### config.mk
export PLATFORM = ihp-sg13g2
export DESIGN_NAME = pipe_hazard_controller
export DESIGN_NICKNAME = d
export VERILOG_FILES = /design/src/rtl/pipe_ctrl_pkg.sv /design/src/rtl/pipe_hazard_controller_fwd.sv /design/src/rtl/pipe_hazard_controller.sv
export SDC_FILE = /design/constraint.sdc
export NUM_CORES = 1
export LEC_CHECK = 0
export BUFFER_PORTS_ARGS = -buffer_cell sg13g2_buf_2
export CAP_MARGIN = 10
export CORE_AREA = 25 25 140 132
export DETAILED_ROUTE_END_ITERATION = 12
export DIE_AREA = 0 0 165 157
export PLACE_DENSITY_LB_ADDON = 0.05
export SLEW_MARGIN = 20
export SYNTH_ARGS = -nofsm -noshare
export SYNTH_HDL_FRONTEND = slang
export SYNTH_SLANG_ARGS = --single-unit
### constraint.sdc
create_clock -name clock -period 2.9 [get_ports clock]
set_input_delay 0.145 -clock clock [delete_from_list [all_inputs] [get_ports clock]]
set_output_delay 0.145 -clock clock [all_outputs]
set_load 0.1 [all_outputs]
### src/rtl/pipe_ctrl_pkg.sv
// Shared types and encodings for the pipeline hazard controller.
// Forward selects name the stage that supplies the E-stage operand.
package pipe_ctrl_pkg;

    typedef enum logic [1:0] {
        RUN      = 2'd0,
        MEM_WAIT = 2'd1,
        ERROR    = 2'd2
    } hz_state_t;

    localparam logic [1:0] FWD_REG      = 2'b00;
    localparam logic [1:0] FWD_M        = 2'b10;
    localparam logic [1:0] FWD_W        = 2'b01;
    localparam logic [1:0] RES_SRC_LOAD = 2'b01;

endpackage

### src/rtl/pipe_hazard_controller_fwd.sv
// E-stage operand forwarding: a matching M producer beats a matching W producer.
// Index 0 is the scalar x0 and never forwards.
module forwarding_unit
    import pipe_ctrl_pkg::*;
#(
    parameter int REG_W = 6
) (
    input  logic [REG_W-1:0] r1_E,
    input  logic [REG_W-1:0] r2_E,
    input  logic [REG_W-1:0] rd_M,
    input  logic [REG_W-1:0] rd_W,
    input  logic             write_reg_M,
    input  logic             write_reg_W,
    output logic [1:0]       forward_0_E,
    output logic [1:0]       forward_1_E
);

    function automatic logic [1:0] fwd_sel(
        input logic [REG_W-1:0] src,
        input logic [REG_W-1:0] dm,
        input logic             wm,
        input logic [REG_W-1:0] dw,
        input logic             ww
    );
        logic [1:0] sel;
        sel = FWD_REG;
        if (src != '0 && src == dm && wm) begin
            sel = FWD_M;
        end else if (src != '0 && src == dw && ww) begin
            sel = FWD_W;
        end
        return sel;
    endfunction

    always_comb begin
        forward_0_E = fwd_sel(r1_E, rd_M, write_reg_M, rd_W, write_reg_W);
        forward_1_E = fwd_sel(r2_E, rd_M, write_reg_M, rd_W, write_reg_W);
    end

endmodule

### src/rtl/pipe_hazard_controller.sv
// Stall/flush control for the F/D/E/M pipe registers plus E-stage forwarding.
// A memory wait freezes the whole pipe; a wait that never ends latches an error.
module pipe_hazard_controller
    import pipe_ctrl_pkg::*;
#(
    parameter int REG_W       = 6,
    parameter int MEM_TIMEOUT = 255,
    parameter int CNT_W       = 32
) (
    input  logic             clock,
    input  logic             sync_reset,
    input  logic [REG_W-1:0] r1_D,
    input  logic [REG_W-1:0] r2_D,
    input  logic [REG_W-1:0] r1_E,
    input  logic [REG_W-1:0] r2_E,
    input  logic [REG_W-1:0] rd_E,
    input  logic [REG_W-1:0] rd_M,
    input  logic [REG_W-1:0] rd_W,
    input  logic             write_reg_E,
    input  logic             write_reg_M,
    input  logic             write_reg_W,
    input  logic [1:0]       result_source_E,
    input  logic             PC_source_E,
    input  logic             memory_transaction_M,
    input  logic             mem_ready,
    output logic             enable_F,
    output logic             enable_D,
    output logic             enable_E,
    output logic             enable_M,
    output logic             flush_D,
    output logic             flush_E,
    output logic [1:0]       forward_0_E,
    output logic [1:0]       forward_1_E,
    output logic             mem_error,
    output logic [CNT_W-1:0] stall_cycles
);

    localparam int WC_W = $clog2(MEM_TIMEOUT + 1);

    hz_state_t        state_q, state_d;
    logic [WC_W-1:0]  wait_cnt_q, wait_cnt_d;
    logic [CNT_W-1:0] stall_cycles_q, stall_cycles_d;

    logic       mem_stall;
    logic       load_use;
    logic       run_rules;
    logic [1:0] fwd0, fwd1;

    forwarding_unit #(.REG_W(REG_W)) u_fwd (
        .r1_E        (r1_E),
        .r2_E        (r2_E),
        .rd_M        (rd_M),
        .rd_W        (rd_W),
        .write_reg_M (write_reg_M),
        .write_reg_W (write_reg_W),
        .forward_0_E (fwd0),
        .forward_1_E (fwd1)
    );

    always_comb begin
        mem_stall = memory_transaction_M && !mem_ready;
        load_use  = (result_source_E == RES_SRC_LOAD) && write_reg_E
                    && rd_E != '0
                    && (r1_D == rd_E || r2_D == rd_E);
    end

    always_comb begin
        state_d    = state_q;
        wait_cnt_d = wait_cnt_q;
        run_rules  = 1'b0;
        enable_F   = 1'b0;
        enable_D   = 1'b0;
        enable_E   = 1'b0;
        enable_M   = 1'b0;
        flush_D    = 1'b0;
        flush_E    = 1'b0;

        unique case (state_q)
            RUN: begin
                if (mem_stall) begin
                    state_d    = MEM_WAIT;
                    wait_cnt_d = WC_W'(1);
                end else begin
                    run_rules = 1'b1;
                end
            end
            MEM_WAIT: begin
                // Held flushes: a branch in E resolves again once M drains
                if (mem_stall) begin
                    wait_cnt_d = wait_cnt_q + WC_W'(1);
                    if (wait_cnt_q >= WC_W'(MEM_TIMEOUT - 1)) begin
                        state_d = ERROR;
                    end
                end else begin
                    run_rules  = 1'b1;
                    state_d    = RUN;
                    wait_cnt_d = '0;
                end
            end
            ERROR: begin
                state_d = ERROR;
            end
            default: begin
                state_d    = RUN;
                wait_cnt_d = '0;
            end
        endcase

        if (run_rules) begin
            if (PC_source_E) begin
                {enable_F, enable_D, enable_E, enable_M} = 4'b1111;
                flush_D = 1'b1;
                flush_E = 1'b1;
            end else if (load_use) begin
                enable_E = 1'b1;
                enable_M = 1'b1;
                flush_E  = 1'b1;
            end else begin
                {enable_F, enable_D, enable_E, enable_M} = 4'b1111;
            end
        end

        if (sync_reset) begin
            state_d    = RUN;
            wait_cnt_d = '0;
            {enable_F, enable_D, enable_E, enable_M} = 4'b0000;
            flush_D = 1'b1;
            flush_E = 1'b1;
        end
    end

    always_comb begin
        stall_cycles_d = stall_cycles_q;
        if (sync_reset) begin
            stall_cycles_d = '0;
        end else if (!enable_D && stall_cycles_q != '1) begin
            stall_cycles_d = stall_cycles_q + CNT_W'(1);
        end
    end

    always_ff @(posedge clock) begin
        if (sync_reset) begin
            state_q        <= RUN;
            wait_cnt_q     <= '0;
            stall_cycles_q <= '0;
        end else begin
            state_q        <= state_d;
            wait_cnt_q     <= wait_cnt_d;
            stall_cycles_q <= stall_cycles_d;
        end
    end

    always_comb begin
        forward_0_E  = sync_reset ? FWD_REG : fwd0;
        forward_1_E  = sync_reset ? FWD_REG : fwd1;
        mem_error    = (state_q == ERROR);
        stall_cycles = stall_cycles_q;
    end

endmodule
### ihp-sg13g2_excerpts/config.mk
# Some lines of ihp-sg13g2/config.mk
# A value set with ?= is a default, which the design's own settings replace.
export DONT_USE_CELLS += \
sg13g2_lgcp_1 \
sg13g2_sighold \
sg13g2_slgcp_1 \
sg13g2_dfrbp_2
export IO_PLACER_V ?= Metal2
export IO_PLACER_H ?= Metal3
export MIN_ROUTING_LAYER    ?= Metal2
export MAX_ROUTING_LAYER    ?= Metal5
### ihp-sg13g2_excerpts/tech.lef
# Some lines of ihp-sg13g2/lef/sg13g2_tech.lef
LAYER Metal1
  TYPE ROUTING ;
  DIRECTION HORIZONTAL ;
  PITCH 0.42 ;
  WIDTH 0.16 ;
END Metal1
LAYER Metal2
  TYPE ROUTING ;
  DIRECTION VERTICAL ;
  PITCH 0.48 ;
  WIDTH 0.20 ;
END Metal2
LAYER Metal3
  TYPE ROUTING ;
  DIRECTION HORIZONTAL ;
  PITCH 0.42 ;
  WIDTH 0.20 ;
END Metal3
LAYER Metal4
  TYPE ROUTING ;
  DIRECTION VERTICAL ;
  PITCH 0.48 ;
  WIDTH 0.20 ;
END Metal4
LAYER Metal5
  TYPE ROUTING ;
  DIRECTION HORIZONTAL ;
  PITCH 0.42 ;
  WIDTH 0.20 ;
END Metal5
# Some lines of ihp-sg13g2/lef/sg13g2_stdcell.lef
SITE CoreSite
  CLASS CORE ;
  SIZE 0.48 BY 3.78 ;
END CoreSite
### ihp-sg13g2_excerpts/setRC.tcl
# Some lines of ihp-sg13g2/setRC.tcl
# kohm/um and pF/um, for estimates until the routed wires are extracted.
set_layer_rc -layer Metal2 -resistance 2.53519E-03 -capacitance 1.69121E-04
set_layer_rc -layer Metal3 -resistance 1.54329E-03 -capacitance 1.82832E-04
set_layer_rc -layer Metal4 -resistance 6.31424E-04 -capacitance 1.66454E-04
set_layer_rc -layer Metal5 -resistance 6.84051E-04 -capacitance 8.57431E-05
set_wire_rc -signal -resistance 2.07259E-03 -capacitance 1.73072E-04
set_wire_rc -clock -resistance 2.48603E-03 -capacitance 1.44812E-04
### ihp-sg13g2_excerpts/cells.lib
/* Excerpt of the cell library that the flow read, with its values unchanged. Cells: for some kinds
   of gate, the type with the most total area after synthesis (run 1). It also covers part of the
   worst setup path after synthesis (run 1). Delay tables are given for some arcs of that path.
   Everything else is left out. */
/* ihp-sg13g2/lib/sg13g2_stdcell_typ_1p20V_25C.lib */
library (sg13g2_stdcell_typ_1p20V_25C) {
  delay_model : table_lookup;
  capacitive_load_unit (1,pf);
  leakage_power_unit : "1pW";
  time_unit : "1ns";
  voltage_unit : "1V";
  nom_temperature : 25;
  nom_voltage : 1.2;
  operating_conditions (sg13g2_stdcell_typ_1p20V_25C) {
    process : 1;
    temperature : 25;
    voltage : 1.2;
  }
  lu_table_template (TIMING_DELAY_7x7ds1) {
    variable_1 : input_net_transition;
    variable_2 : total_output_net_capacitance;
  }
  cell (sg13g2_a21oi_1) {
    area : 9.072;
    cell_leakage_power : 114.477;
    pin (Y) {
      direction : "output";
      function : "!((A1*A2)+B1)";
    }
    pin (A1) {
      direction : "input";
      capacitance : 0.00301392;
      rise_capacitance : 0.00298592;
      fall_capacitance : 0.00304192;
    }
    pin (A2) {
      direction : "input";
      capacitance : 0.00304949;
      rise_capacitance : 0.00309582;
      fall_capacitance : 0.00300316;
    }
    pin (B1) {
      direction : "input";
      capacitance : 0.00287829;
      rise_capacitance : 0.0029488;
      fall_capacitance : 0.00280779;
    }
  }
  cell (sg13g2_dfrbpq_1) {
    area : 48.9888;
    cell_leakage_power : 510.516;
    pin (Q) {
      direction : "output";
      function : "IQ";
    }
    pin (CLK) {
      direction : "input";
      capacitance : 0.00276968;
      rise_capacitance : 0.00296935;
      fall_capacitance : 0.00253673;
    }
    pin (D) {
      direction : "input";
      capacitance : 0.00141962;
      rise_capacitance : 0.00140953;
      fall_capacitance : 0.00142972;
    }
    pin (RESET_B) {
      direction : "input";
      capacitance : 0.00508666;
      rise_capacitance : 0.00509659;
      fall_capacitance : 0.00507838;
    }
    ff (IQ,IQN) {
      clear : "RESET_B'";
      clocked_on : "CLK";
      next_state : "D";
    }
  }
  cell (sg13g2_nand4_1) {
    area : 10.8864;
    cell_leakage_power : 91.5718;
    pin (Y) {
      direction : "output";
      function : "!(A*B*C*D)";
    }
    pin (A) {
      direction : "input";
      capacitance : 0.00287103;
      rise_capacitance : 0.00290247;
      fall_capacitance : 0.00283958;
    }
    pin (B) {
      direction : "input";
      capacitance : 0.00301034;
      rise_capacitance : 0.00310698;
      fall_capacitance : 0.00291369;
    }
    pin (C) {
      direction : "input";
      capacitance : 0.00302907;
      rise_capacitance : 0.00313842;
      fall_capacitance : 0.00291972;
    }
    pin (D) {
      direction : "input";
      capacitance : 0.00299934;
      rise_capacitance : 0.00312127;
      fall_capacitance : 0.00287742;
    }
  }
  cell (sg13g2_nor2_1) {
    area : 7.2576;
    cell_leakage_power : 82.9235;
    pin (Y) {
      direction : "output";
      function : "!(A+B)";
    }
    pin (A) {
      direction : "input";
      capacitance : 0.00304068;
      rise_capacitance : 0.00301218;
      fall_capacitance : 0.00306918;
    }
    pin (B) {
      direction : "input";
      capacitance : 0.00291906;
      rise_capacitance : 0.00299277;
      fall_capacitance : 0.00284534;
    }
  }
  cell (sg13g2_nor3_1) {
    area : 9.072;
    pin (Y) {
      direction : "output";
      function : "!(A+B+C)";
      timing () {
        related_pin : "B";
        timing_sense : negative_unate;
        timing_type : combinational;
        cell_fall (TIMING_DELAY_7x7ds1) {
          index_1 ("0.0186, 0.0966, 0.174, 0.3294, 0.6408, 1.263, 2.5074");
          index_2 ("0.001, 0.0234, 0.039, 0.0648, 0.108, 0.18, 0.3");
          values ( \
            "0.0273602, 0.0768107, 0.110157, 0.165141, 0.257053, 0.410222, 0.665257", \
            "0.0555303, 0.123415, 0.159222, 0.215354, 0.307246, 0.460181, 0.715334", \
            "0.071386, 0.158705, 0.200644, 0.26168, 0.356224, 0.509528, 0.764505", \
            "0.0924749, 0.211859, 0.265388, 0.339547, 0.445844, 0.605727, 0.861685", \
            "0.12004, 0.28928, 0.362413, 0.460102, 0.592818, 0.779161, 1.054", \
            "0.152371, 0.3957, 0.500718, 0.635132, 0.816247, 1.05449, 1.38434", \
            "0.185397, 0.52852, 0.68235, 0.879703, 1.13179, 1.46298, 1.8961" \
          );
        }
      }
    }
    pin (A) {
      direction : "input";
      capacitance : 0.00301098;
      rise_capacitance : 0.00297013;
      fall_capacitance : 0.00305182;
    }
    pin (B) {
      direction : "input";
      capacitance : 0.00302226;
      rise_capacitance : 0.00301265;
      fall_capacitance : 0.00303188;
    }
    pin (C) {
      direction : "input";
      capacitance : 0.00289876;
      rise_capacitance : 0.00297618;
      fall_capacitance : 0.00282134;
    }
  }
  cell (sg13g2_or4_1) {
    area : 14.5152;
    pin (X) {
      direction : "output";
      function : "(A+B+C+D)";
      timing () {
        related_pin : "A";
        timing_sense : positive_unate;
        timing_type : combinational;
        cell_fall (TIMING_DELAY_7x7ds1) {
          index_1 ("0.0186, 0.0966, 0.174, 0.3294, 0.6408, 1.263, 2.5074");
          index_2 ("0.001, 0.0234, 0.039, 0.0648, 0.108, 0.18, 0.3");
          values ( \
            "0.186325, 0.273292, 0.314355, 0.376627, 0.47518, 0.635858, 0.90263", \
            "0.21251, 0.299456, 0.341238, 0.403, 0.501472, 0.662333, 0.928837", \
            "0.231399, 0.318971, 0.360401, 0.422785, 0.520952, 0.681753, 0.948369", \
            "0.259576, 0.349301, 0.391453, 0.454151, 0.552887, 0.713769, 0.980452", \
            "0.297874, 0.392412, 0.436033, 0.500334, 0.599201, 0.760749, 1.0277", \
            "0.342544, 0.448359, 0.494647, 0.560988, 0.661532, 0.823234, 1.09098", \
            "0.390952, 0.517973, 0.570618, 0.642783, 0.748923, 0.912335, 1.18113" \
          );
        }
      }
    }
    pin (A) {
      direction : "input";
      capacitance : 0.00258785;
      rise_capacitance : 0.00260102;
      fall_capacitance : 0.00257468;
    }
    pin (B) {
      direction : "input";
      capacitance : 0.00249715;
      rise_capacitance : 0.00253225;
      fall_capacitance : 0.00246206;
    }
    pin (C) {
      direction : "input";
      capacitance : 0.00246439;
      rise_capacitance : 0.00251537;
      fall_capacitance : 0.00241342;
    }
    pin (D) {
      direction : "input";
      capacitance : 0.00238229;
      rise_capacitance : 0.00248657;
      fall_capacitance : 0.00227801;
    }
  }
  cell (sg13g2_xnor2_1) {
    area : 14.5152;
    cell_leakage_power : 194.767;
    pin (Y) {
      direction : "output";
      function : "!(A^B)";
    }
    pin (A) {
      direction : "input";
      capacitance : 0.00562179;
      rise_capacitance : 0.00565498;
      fall_capacitance : 0.0055886;
    }
    pin (B) {
      direction : "input";
      capacitance : 0.00508831;
      rise_capacitance : 0.00510961;
      fall_capacitance : 0.00506701;
    }
  }
}
* Word level (Yosys, flattened, before mapping)
Index checks and enable logic that the tools add are counted.
** Storage, ports and cells
- Input bits :: 52
- Memories kept :: 0
- Output and inout bits :: 43
- ROM bits :: 0
- Latch bits :: 0
- Bits in registers :: 42
- Word-level logic and storage cells :: 70
- Memory bits (writable) :: 0
** Cells by class
- Equality and inequality tests :: 12
- Multiplexer cells :: 28
- Order comparisons :: 1
- Reductions and logical operators :: 23
- Add/subtract/negate cells :: 2
- Bitwise logic cells :: 1
- Divide/modulo/power cells :: 0
- Shifts and indexed selects :: 0
- $mul :: 0
** Operator list (number)
- == test 6 bit :: 6
- adder 32 x 1 -> 32 bit, second input constant :: 1
- inequality test 32 bit, second input constant :: 1
- case mux 8 bit (3 select lines) :: 1
- nonzero test 6 bit :: 3
- two-way mux 1 bit :: 17
- two-way mux 8 bit :: 2
- two-way mux 2 bit :: 7
- logical AND 1 bit :: 13
- adder 8 x 1 -> 8 bit, second input constant :: 1
- greater-or-equal comparator 8 bit, second input constant :: 1
- case mux 2 bit (3 select lines) :: 1
- == test 2 x 1 -> 1 bit, second input constant :: 2
- AND reduction 2 bit :: 2
- inequality test 3 bit, second input constant :: 1
- == test 2 bit, second input constant :: 1
- zero test 1 bit :: 2
- zero test 2 bit :: 1
- inequality test 2 bit, second input constant :: 1
- OR reduction 2 bit :: 1
- logical OR 1 bit :: 1
- inverter 1 bit :: 1

* Depth between registers and ports, before layout
Gate-level depths: netlist (run 1).
- Word-level depth :: 10
- Gate-level depth with buffers :: 8
- Gate-level depth less buffers :: 6

* By module
Synthesis (run 1) repeated with hierarchy kept, for this count alone.
** Unflattened totals
- Cell total of the unflattened synthesis :: 343
- Area, all modules :: 5189.1 um2
** Modules (own cells, without submodules)
- pipe_hazard_controller :: sequential area each 2057.5 um2, times used 1, cells an instance 303, area each 4623.0 um2
- forwarding_unit :: sequential area each 0.0 um2, times used 1, cells an instance 40, area each 566.1 um2

* Worst setup path before layout (run 1)
OpenSTA, ideal clock, no wires.
- Kind :: input to output
- Start point :: input port r1_E[0]
- End point :: output port forward_0_E[0]
- Arrival time :: 1800 ps
- Stages on the path :: 4
- Required time :: 2755 ps
- Path buffers :: 0
- Slack :: 955 ps
- Path through :: or4_1 > nor3_1 > nor3_1 > nor4_1
** Between the ends
- Longest elaborated chain between the ends :: 6
- Elaborated cells between the ends (all ways) :: 10
- Classes of those cells :: eq/ne: 2; mux: 3; reduce/logical: 5
** RTL lines
- from (decl) :: RTL line pipe_hazard_controller.sv:14 : input logic [REG_W-1:0] r1_E,
- == test 6 bit / nonzero test 6 bit (equally long branches) :: RTL line pipe_hazard_controller_fwd.sv:29, pipe_hazard_controller_fwd.sv:27
- logical AND 1 bit (2 in a row) :: RTL line pipe_hazard_controller_fwd.sv:29 : end else if (src != '0 && src == dw && ww) begin
- two-way mux 1 bit :: RTL line pipe_hazard_controller_fwd.sv:29
- two-way mux 2 bit (*) :: RTL line pipe_hazard_controller_fwd.sv:27 : if (src != '0 && src == dm && wm) begin
- two-way mux 2 bit (*) :: RTL line pipe_hazard_controller.sv:154 : forward_0_E = sync_reset ? FWD_REG : fwd0;
- to (decl) :: RTL line pipe_hazard_controller.sv:32 : output logic [1:0] forward_0_E,
Mark *: on every way between the ends. The rest lies on a longest branch, timed or not.

* Worst setup path after layout (run 1)
- Start point :: register stall_cycles_q[7], in the netlist stall_cycles[7]
- End point :: register stall_cycles_q[27], in the netlist stall_cycles[27]
** Between the ends
- Longest elaborated chain between the ends :: 2
- Elaborated cells between the ends (all ways) :: 3
- Classes of those cells :: add/sub: 1; eq/ne: 1; reduce/logical: 1
** RTL lines
- from (decl) :: RTL line pipe_hazard_controller.sv:42 : logic [CNT_W-1:0] stall_cycles_q, stall_cycles_d;
- from (signal assigned) :: RTL line pipe_hazard_controller.sv:149 : stall_cycles_q <= stall_cycles_d;
- branches (longest 2 deep; another with adder 32 x 1 -> 32 bit)
Parallel ways; which one is timed is not known.
A chain may end at the register's enable or synchronous reset.

* The excerpt's cells in the synthesized netlist (run 1)
** Instances and area
- dfrbpq_1 :: number 42, total area 2057.5 um2
- xnor2_1 :: number 25, total area 362.9 um2
- a21oi_1 :: number 31, total area 281.2 um2
- nor2_1 :: number 28, total area 203.2 um2
- nand4_1 :: number 18, total area 196.0 um2
- nor3_1 :: number 11, total area 99.8 um2
- or4_1 :: number 4, total area 58.1 um2
- other types (24) :: number 190, total area 1954.0 um2
- total :: number 349, total area 5212.7 um2

* Slew, load and delay along the worst setup path after synthesis (run 1)
OpenSTA, ideal clock, no wires.
** Launch
- Kind :: input to output
- Input arrival :: 0.1450 ns
** Arc by arc
- or4_1 :: pins A->X, edges fall->fall, input transition 0.0000 ns, fanout 1, load capacitance 0.0028 pF, cell delay 0.1872 ns
- nor3_1 :: pins C->Y, edges fall->rise, input transition 0.0415 ns, fanout 2, load capacitance 0.0060 pF, cell delay 0.1071 ns
- nor3_1 :: pins B->Y, edges rise->fall, input transition 0.1160 ns, fanout 2, load capacitance 0.0052 pF, cell delay 0.0733 ns
- nor4_1 :: pins B->Y, edges fall->rise, input transition 0.0469 ns, fanout 1, load capacitance 0.1000 pF, cell delay 1.2869 ns
** At the end point
- Arrival time :: 1.7995 ns
- Required time :: 2.7550 ns
- Slack :: 0.9555 ns

==> impl_metrics.tcl, run 1 <==
set metrics [dict create \
    synth-seq-cells 42 \
    synth_comb_area_leader "simple AND/OR/NAND/NOR gates" \
    antenna_found_initial 0 \
    ys_warn_count 1 \
    synth_area_per_cell_um2 14.94 \
    grt_util_metal2 0.1668 \
    seqCellArea_mm2 0.002058 \
    synth_seq_area_share 0.3947 \
    hold_viol_final 0 \
    syn_area_mm2 0.005213 \
    fillers 689 \
    p_sw_w 0.0002345 \
    postRouteAntennaNets 0 \
    tap_cells 0 \
    fmax_mhz 553.7 \
    hp-class "input pin to flop" \
    p_int_w 0.0009602 \
    fin_tns_setup_ns 0 \
    rsz0062_at_grt "no" \
    r2r_end "stall_cycles[27]" \
    grt_max_degree 9 \
    p_per_area_mw_per_mm2 182.4 \
    grt.busiest_layer "Metal2" \
    io_pins 95 \
    max_slew_margin 0.8321 \
    whs_ns 0.2591 \
    start_util 0.4471 \
    die_h_um 157 \
    synthDistinctLibCells 31 \
    cp-start-kind "flop" \
    routed_wl_mm 12.07 \
    cts_made_buffers 9 \
    clock_latency_ns 0.23 \
    grtUsageTotal 0.06446 \
    swShare 0.1962 \
    grt_pass1_wl_mm 18.81 \
    worstHoldEndpoint "state_q[0]" \
    cts-root-buf "buf_4" \
    reg2reg_slack_ns 1.09 \
    firstDrtPassIters 4 \
    coreArea_mm2 0.01166 \
    drt_iter0_drc 177 \
    muxShareOfSynthArea 0.03481 \
    dp_hpwl_mm 10.14 \
    cts_tree "built" \
    synthCells 349 \
    p_comb_frac 0.121 \
    gp_congestion 0.5658 \
    pwr-share-clk 0.217 \
    path_clk_slew_ns 0.05 \
    synthXorXnorAreaFrac 0.1030 \
    vias_per_cell 5.614 \
    grt_overflow 0 \
    syn_to_final_growth_pct 25.72 \
    holdCritStartpoint "mem_ready" \
    cts.path.max_buffers 2 \
    post-cts-setup-buffers 0 \
    holdPathStages 5 \
    num_rows 27 \
    port_buffers 94 \
    p_leak_nw 339.0 \
    finish.net_count 551 \
    worst_clock_skew_ns 0.004708 \
    final_common_cell "buf_2" \
    ir_worst_vdd_uv 2950 \
    antenna_cells 0 \
    synth_compound_area_frac 0.1114 \
    fin_crit_sh 0.6228 \
    arrival_ns 1.92 \
    grt_use_metal3 0.09867 \
    endpoint_kind "flop" \
    drv_fanout 0 \
    grt_pass1_vias 2962 \
    max_cap_viol_count 0 \
    r2r_cells 7 \
    die_x_um 165 \
    drc 0 \
    wire_per_inst_um 23.99 \
    worstPathRequired_ns 3.01 \
    outcome "finished, final reports clean" \
    worst_slew_pin_slew_ns 0.4211 \
    maxSlewViolCount 0 \
    yosys.area_share.simple 0.3181 \
    fin_crit_ns 1.806 \
    htree_levels 3 \
    vias 2824 \
    crit_type "flop to flop" \
    clock-sinks 42 \
    cts_hold_buf 0 \
    grt_use_metal4 0 \
    die_area_mm2 0.02591 \
    pwr-share-seq 0.662 \
    reg2reg_from "stall_cycles[7]" \
    final_cell_mix "buf_2, dfrbpq_1, tiehi" \
    multi_input_area_mm2 0.002957 \
    critPathMaxFanout 6 \
    ctsResizeCount 0 \
    finalSetupViolCount 0 \
    drive_above_1_share 0.2147 \
]
## metrics by stage
step	setup slack [ns]	power (W)	std cells	instance area, um2	util
6_report	1.094	0.001195	503	6554	0.5621
2_1_floorplan	0.9555	0.0008919	390	5510	-
4_1_cts	1.095	0.001205	503	6554	0.5621
5_1_grt	0.9329	0.001239	503	6554	0.5621
3_5_place_dp	1.111	0.0009454	488	6390	0.5481
3_3_place_gp	1.158	0.0009423	488	6390	0.5481
## layer usage
layer | vias to the layer above | wire length (um)
Metal1 | 1534 | -
Metal2 | 1238 | 6618
Metal3 | 50 | 5234
Metal4 | 2 | 208
Metal5 | - | 8
## area by class of cell
class	count	share of cell area
clock buffers	9	0.01993
clock inverters	6	0.004983
inverters	16	0.01329
multi-input cells	276	0.4513
flip-flops and latches	42	0.3140
tie cells	42	0.04651
repair buffers	112	0.1501
## worst max-delay path by stage
| stage | from | to | slack (ns) | cells after the start |
|---|---|---|---|---|
| after CTS | stall_cycles[7] | stall_cycles[27] | 1.10 | 7 |
| after detailed placement | rd_E[4] | stall_cycles[27] | 1.11 | 8 |
| final | stall_cycles[7] | stall_cycles[27] | 1.09 | 7 |
| after floorplan | r1_E[0] | forward_0_E[0] | 0.96 | 4 |
| after global routing | stall_cycles[7] | stall_cycles[27] | 0.93 | 7 |
| after global placement | rd_E[4] | stall_cycles[19] | 1.16 | 8 |
## kinds of logic (layout without fill, tap and decap cells)
logic type	Yosys count	in the layout
flops	42	42
simple gates	169	169
buf+inv	30	143
xor+xnor	37	37
compound gates	60	60
other cells	1	42
mux	10	10
## critical path, stage by stage (launching register included)
cell and delay, ns:
dfrbpq_1 0.23, nand4_1 0.29, nor3_2 0.22, nand4_1 0.26
nor2_2 0.15, buf_1 0.16, and4_1 0.20, mux2_1 0.16
## flip-flops by register name, summed over array words and instances (netlist names)
signal	cells
wait_cnt_q	8
stall_cycles	32
state_q	2
## Yosys cell counts, drive strengths merged
cell	number	share of area
a21o	4	0.0097
a21oi	31	0.054
a221oi	3	0.0084
a22oi	3	0.0062
and2	10	0.017
and3	5	0.012
and4	7	0.019
buf	14	0.020
dfrbpq	42	0.39
inv	16	0.017
mux2	10	0.035
nand2	17	0.024
nand2b	6	0.010
nand3	17	0.030
nand3b	7	0.017
nand4	18	0.038
nor2	29	0.041
nor2b	17	0.030
nor3	13	0.025
nor4	6	0.013
o21ai	19	0.033
or2	1	0.0017
or3	12	0.029
or4	4	0.011
tiehi	1	0.0014
xnor2	25	0.070
xor2	12	0.033
## power by group through the flow
stage	sequential, W	combinational (W)	clock, W
after global placement	0.000801	0.000141	0
after global routing	0.000790	0.000158	0.000290
after floorplan	0.000811	0.0000806	0
after CTS	0.000790	0.000144	0.000270
after detailed placement	0.000801	0.000144	0
final	0.000791	0.000145	0.000260
(Power assumes the default switching activity.)
==> inputs of run 2 (changes only) <==
==> constraint.sdc (replaced) <==
create_clock -name clock -period 1.86 [get_ports clock]
set_input_delay 0.093 -clock clock [delete_from_list [all_inputs] [get_ports clock]]
set_output_delay 0.093 -clock clock [all_outputs]
set_load 0.1 [all_outputs]
==> run 2 against run 1 <==
Register-to-register slack worse by 0.92 ns. Clock skew is 0.0033 ns higher. Setup slack got worse by 0.92 ns. Global-route usage shrank 0.054 points. Fmax increased by 6.9%. Critical path depth did not move. Combinational power rose by 54%. Worst hold slack got worse by 0.098 ns. Sequential share of layout area up 0.057 points. Sequential cell count is the same. Cell area hardly changed. Highest routed layer unchanged.
==> impl_metrics.tcl, run 2 (synthesis gave the netlist of run 1 again) <==
set metrics [dict create \
    finalSetupViolCount 0 \
    whs_ns 0.1609 \
    cp-start-kind "flop" \
    final_common_cell "buf_2" \
    final_cell_mix "buf_2, tiehi, dfrbpq_1" \
    routed_wl_mm 12.12 \
    gp_congestion 0.5725 \
    r2r_cells 7 \
    htree_levels 3 \
    crit_path_start "stall_cycles[1]" \
    p_per_area_mw_per_mm2 284.2 \
    start_util 0.4471 \
    worst_clock_skew_ns 0.007986 \
    io_pins 95 \
    p_leak_nw 339.6 \
    wl_metal4_um 150 \
    worstHoldEndpoint "stall_cycles[2]" \
    worstPathRequired_ns 1.98 \
    ctsResizeCount 0 \
    largest_register_ffs 32 \
    grt_max_degree 9 \
    post-cts-setup-buffers 0 \
    hp-class "input pin to flop" \
    holdCritStartpoint "sync_reset" \
    wire_per_inst_um 24.09 \
    r2r_end "stall_cycles[18]" \
    num_rows 27 \
    outcome "finished, final reports clean" \
    grtUsageTotal 0.06392 \
    grt_pass1_wl_mm 18.52 \
    drive_above_1_share 0.2207 \
    die_h_um 157 \
    clock-sinks 42 \
    arrival_ns 1.81 \
    dp_hpwl_mm 10.04 \
    cts_tree "built" \
    top_layer "Metal5" \
    metal2_length_mm 6.767 \
    finish.net_count 551 \
    postRouteAntennaNets 0 \
    max_cap_viol_count 0 \
    critPathMaxFanout 7 \
    tap_cells 0 \
    rsz0062_at_grt "no" \
    syn_to_final_growth_pct 25.83 \
    fin_tns_setup_ns 0 \
    fmax_mhz 591.6 \
    placed_area_mm2 0.006396 \
    cts-root-buf "buf_4" \
    crit_type "flop to flop" \
    cts_hold_buf 0 \
    antenna_cells 0 \
    max_slew_margin 0.8795 \
    port_buffers 94 \
    drc 0 \
    fin_crit_sh 0.9087 \
    routed-wl-metal3_mm 5.196 \
    grt_pass1_vias 2838 \
    die_area_mm2 0.02591 \
    hold_viol_final 0 \
    coreArea_mm2 0.01166 \
    setup_ws_ns 0.1697 \
    firstDrtPassIters 4 \
    reg2reg_from "stall_cycles[1]" \
    maxSlewViolCount 0 \
    drv_fanout 0 \
    clock_latency_ns 0.23 \
    cts.path.max_buffers 2 \
    vias_per_cell 5.586 \
    holdPathStages 3 \
    fillers 685 \
    drt_iter0_drc 196 \
    die_x_um 165 \
    reg2reg_slack_ns 0.17 \
    grt_overflow 0 \
    vias 2810 \
    ir_worst_vdd_uv 3511 \
    fin_crit_ns 1.690 \
    antenna_found_initial 0 \
    worst_slew_pin_slew_ns 0.3021 \
    path_clk_slew_ns 0.05 \
    cts_made_buffers 9 \
    stdcell_area_mm2 0.006559 \
    endpoint_kind "flop" \
    dpl_worst_slack_ns 0.1989 \
]
==> run 2: cell types whose count changed in the layout (fill, tap and decap cells not counted) <==
cell,delta
dfrbpq_2,+3
dfrbpq_1,-3
==> run 2: through the flow <==
| step | cells | power (W) | utilization |
|---|---|---|---|
| after floorplan | 390 | 0.001391 | - |
| after global placement | 488 | 0.001468 | 0.5486 |
| after detailed placement | 488 | 0.001472 | 0.5486 |
| after CTS | 503 | 0.001882 | 0.5626 |
| after global routing | 503 | 0.001937 | 0.5626 |
| final | 503 | 0.001864 | 0.5626 |
==> run 2: metal layers <==
metal	vias to the layer above	track usage
Metal4	2	0
Metal2	1228	0.1673
Metal1	1533	-
Metal5	-	0
Metal3	47	0.09634
==> run 2: worst max path at each step <==
stage                     slack (ns)  cells after the start               end
after floorplan                0.007                      6          enable_F
after global placement          0.25                      8  stall_cycles[21]
after detailed placement        0.20                      7  stall_cycles[18]
after CTS                       0.18                      7  stall_cycles[14]
after global routing            0.02                      7  stall_cycles[19]
final                           0.17                      7  stall_cycles[18]
==> run 2: power breakdown <==
| group | total (W) | internal (W) | switching [W] |
|---|---|---|---|
| sequential | 0.00123 | 0.00123 | 0.00000672 |
| clock | 0.000408 | 0.000188 | 0.000220 |
| combinational | 0.000223 | 0.0000826 | 0.000141 |
==> run 2: layout make-up <==
cell class	instances	area [um2]	area share
clock inverter	6	32.66	0.004979
clock buffer	9	130.6	0.01992
timing repair buffer	112	983.4	0.1499
tie	42	304.8	0.04647
sequential	42	2063	0.3145
inverter	16	87.09	0.01328
multi-input combinational	276	2957	0.4509
==> run 2: critical path, cell delays in order (launching register included) <==
cell      delay [ns]
dfrbpq_1        0.25
nand4_1         0.26
nor3_2          0.17
nand4_1         0.25
nor2_2          0.20
buf_1           0.14
and3_1          0.15
mux2_1          0.16
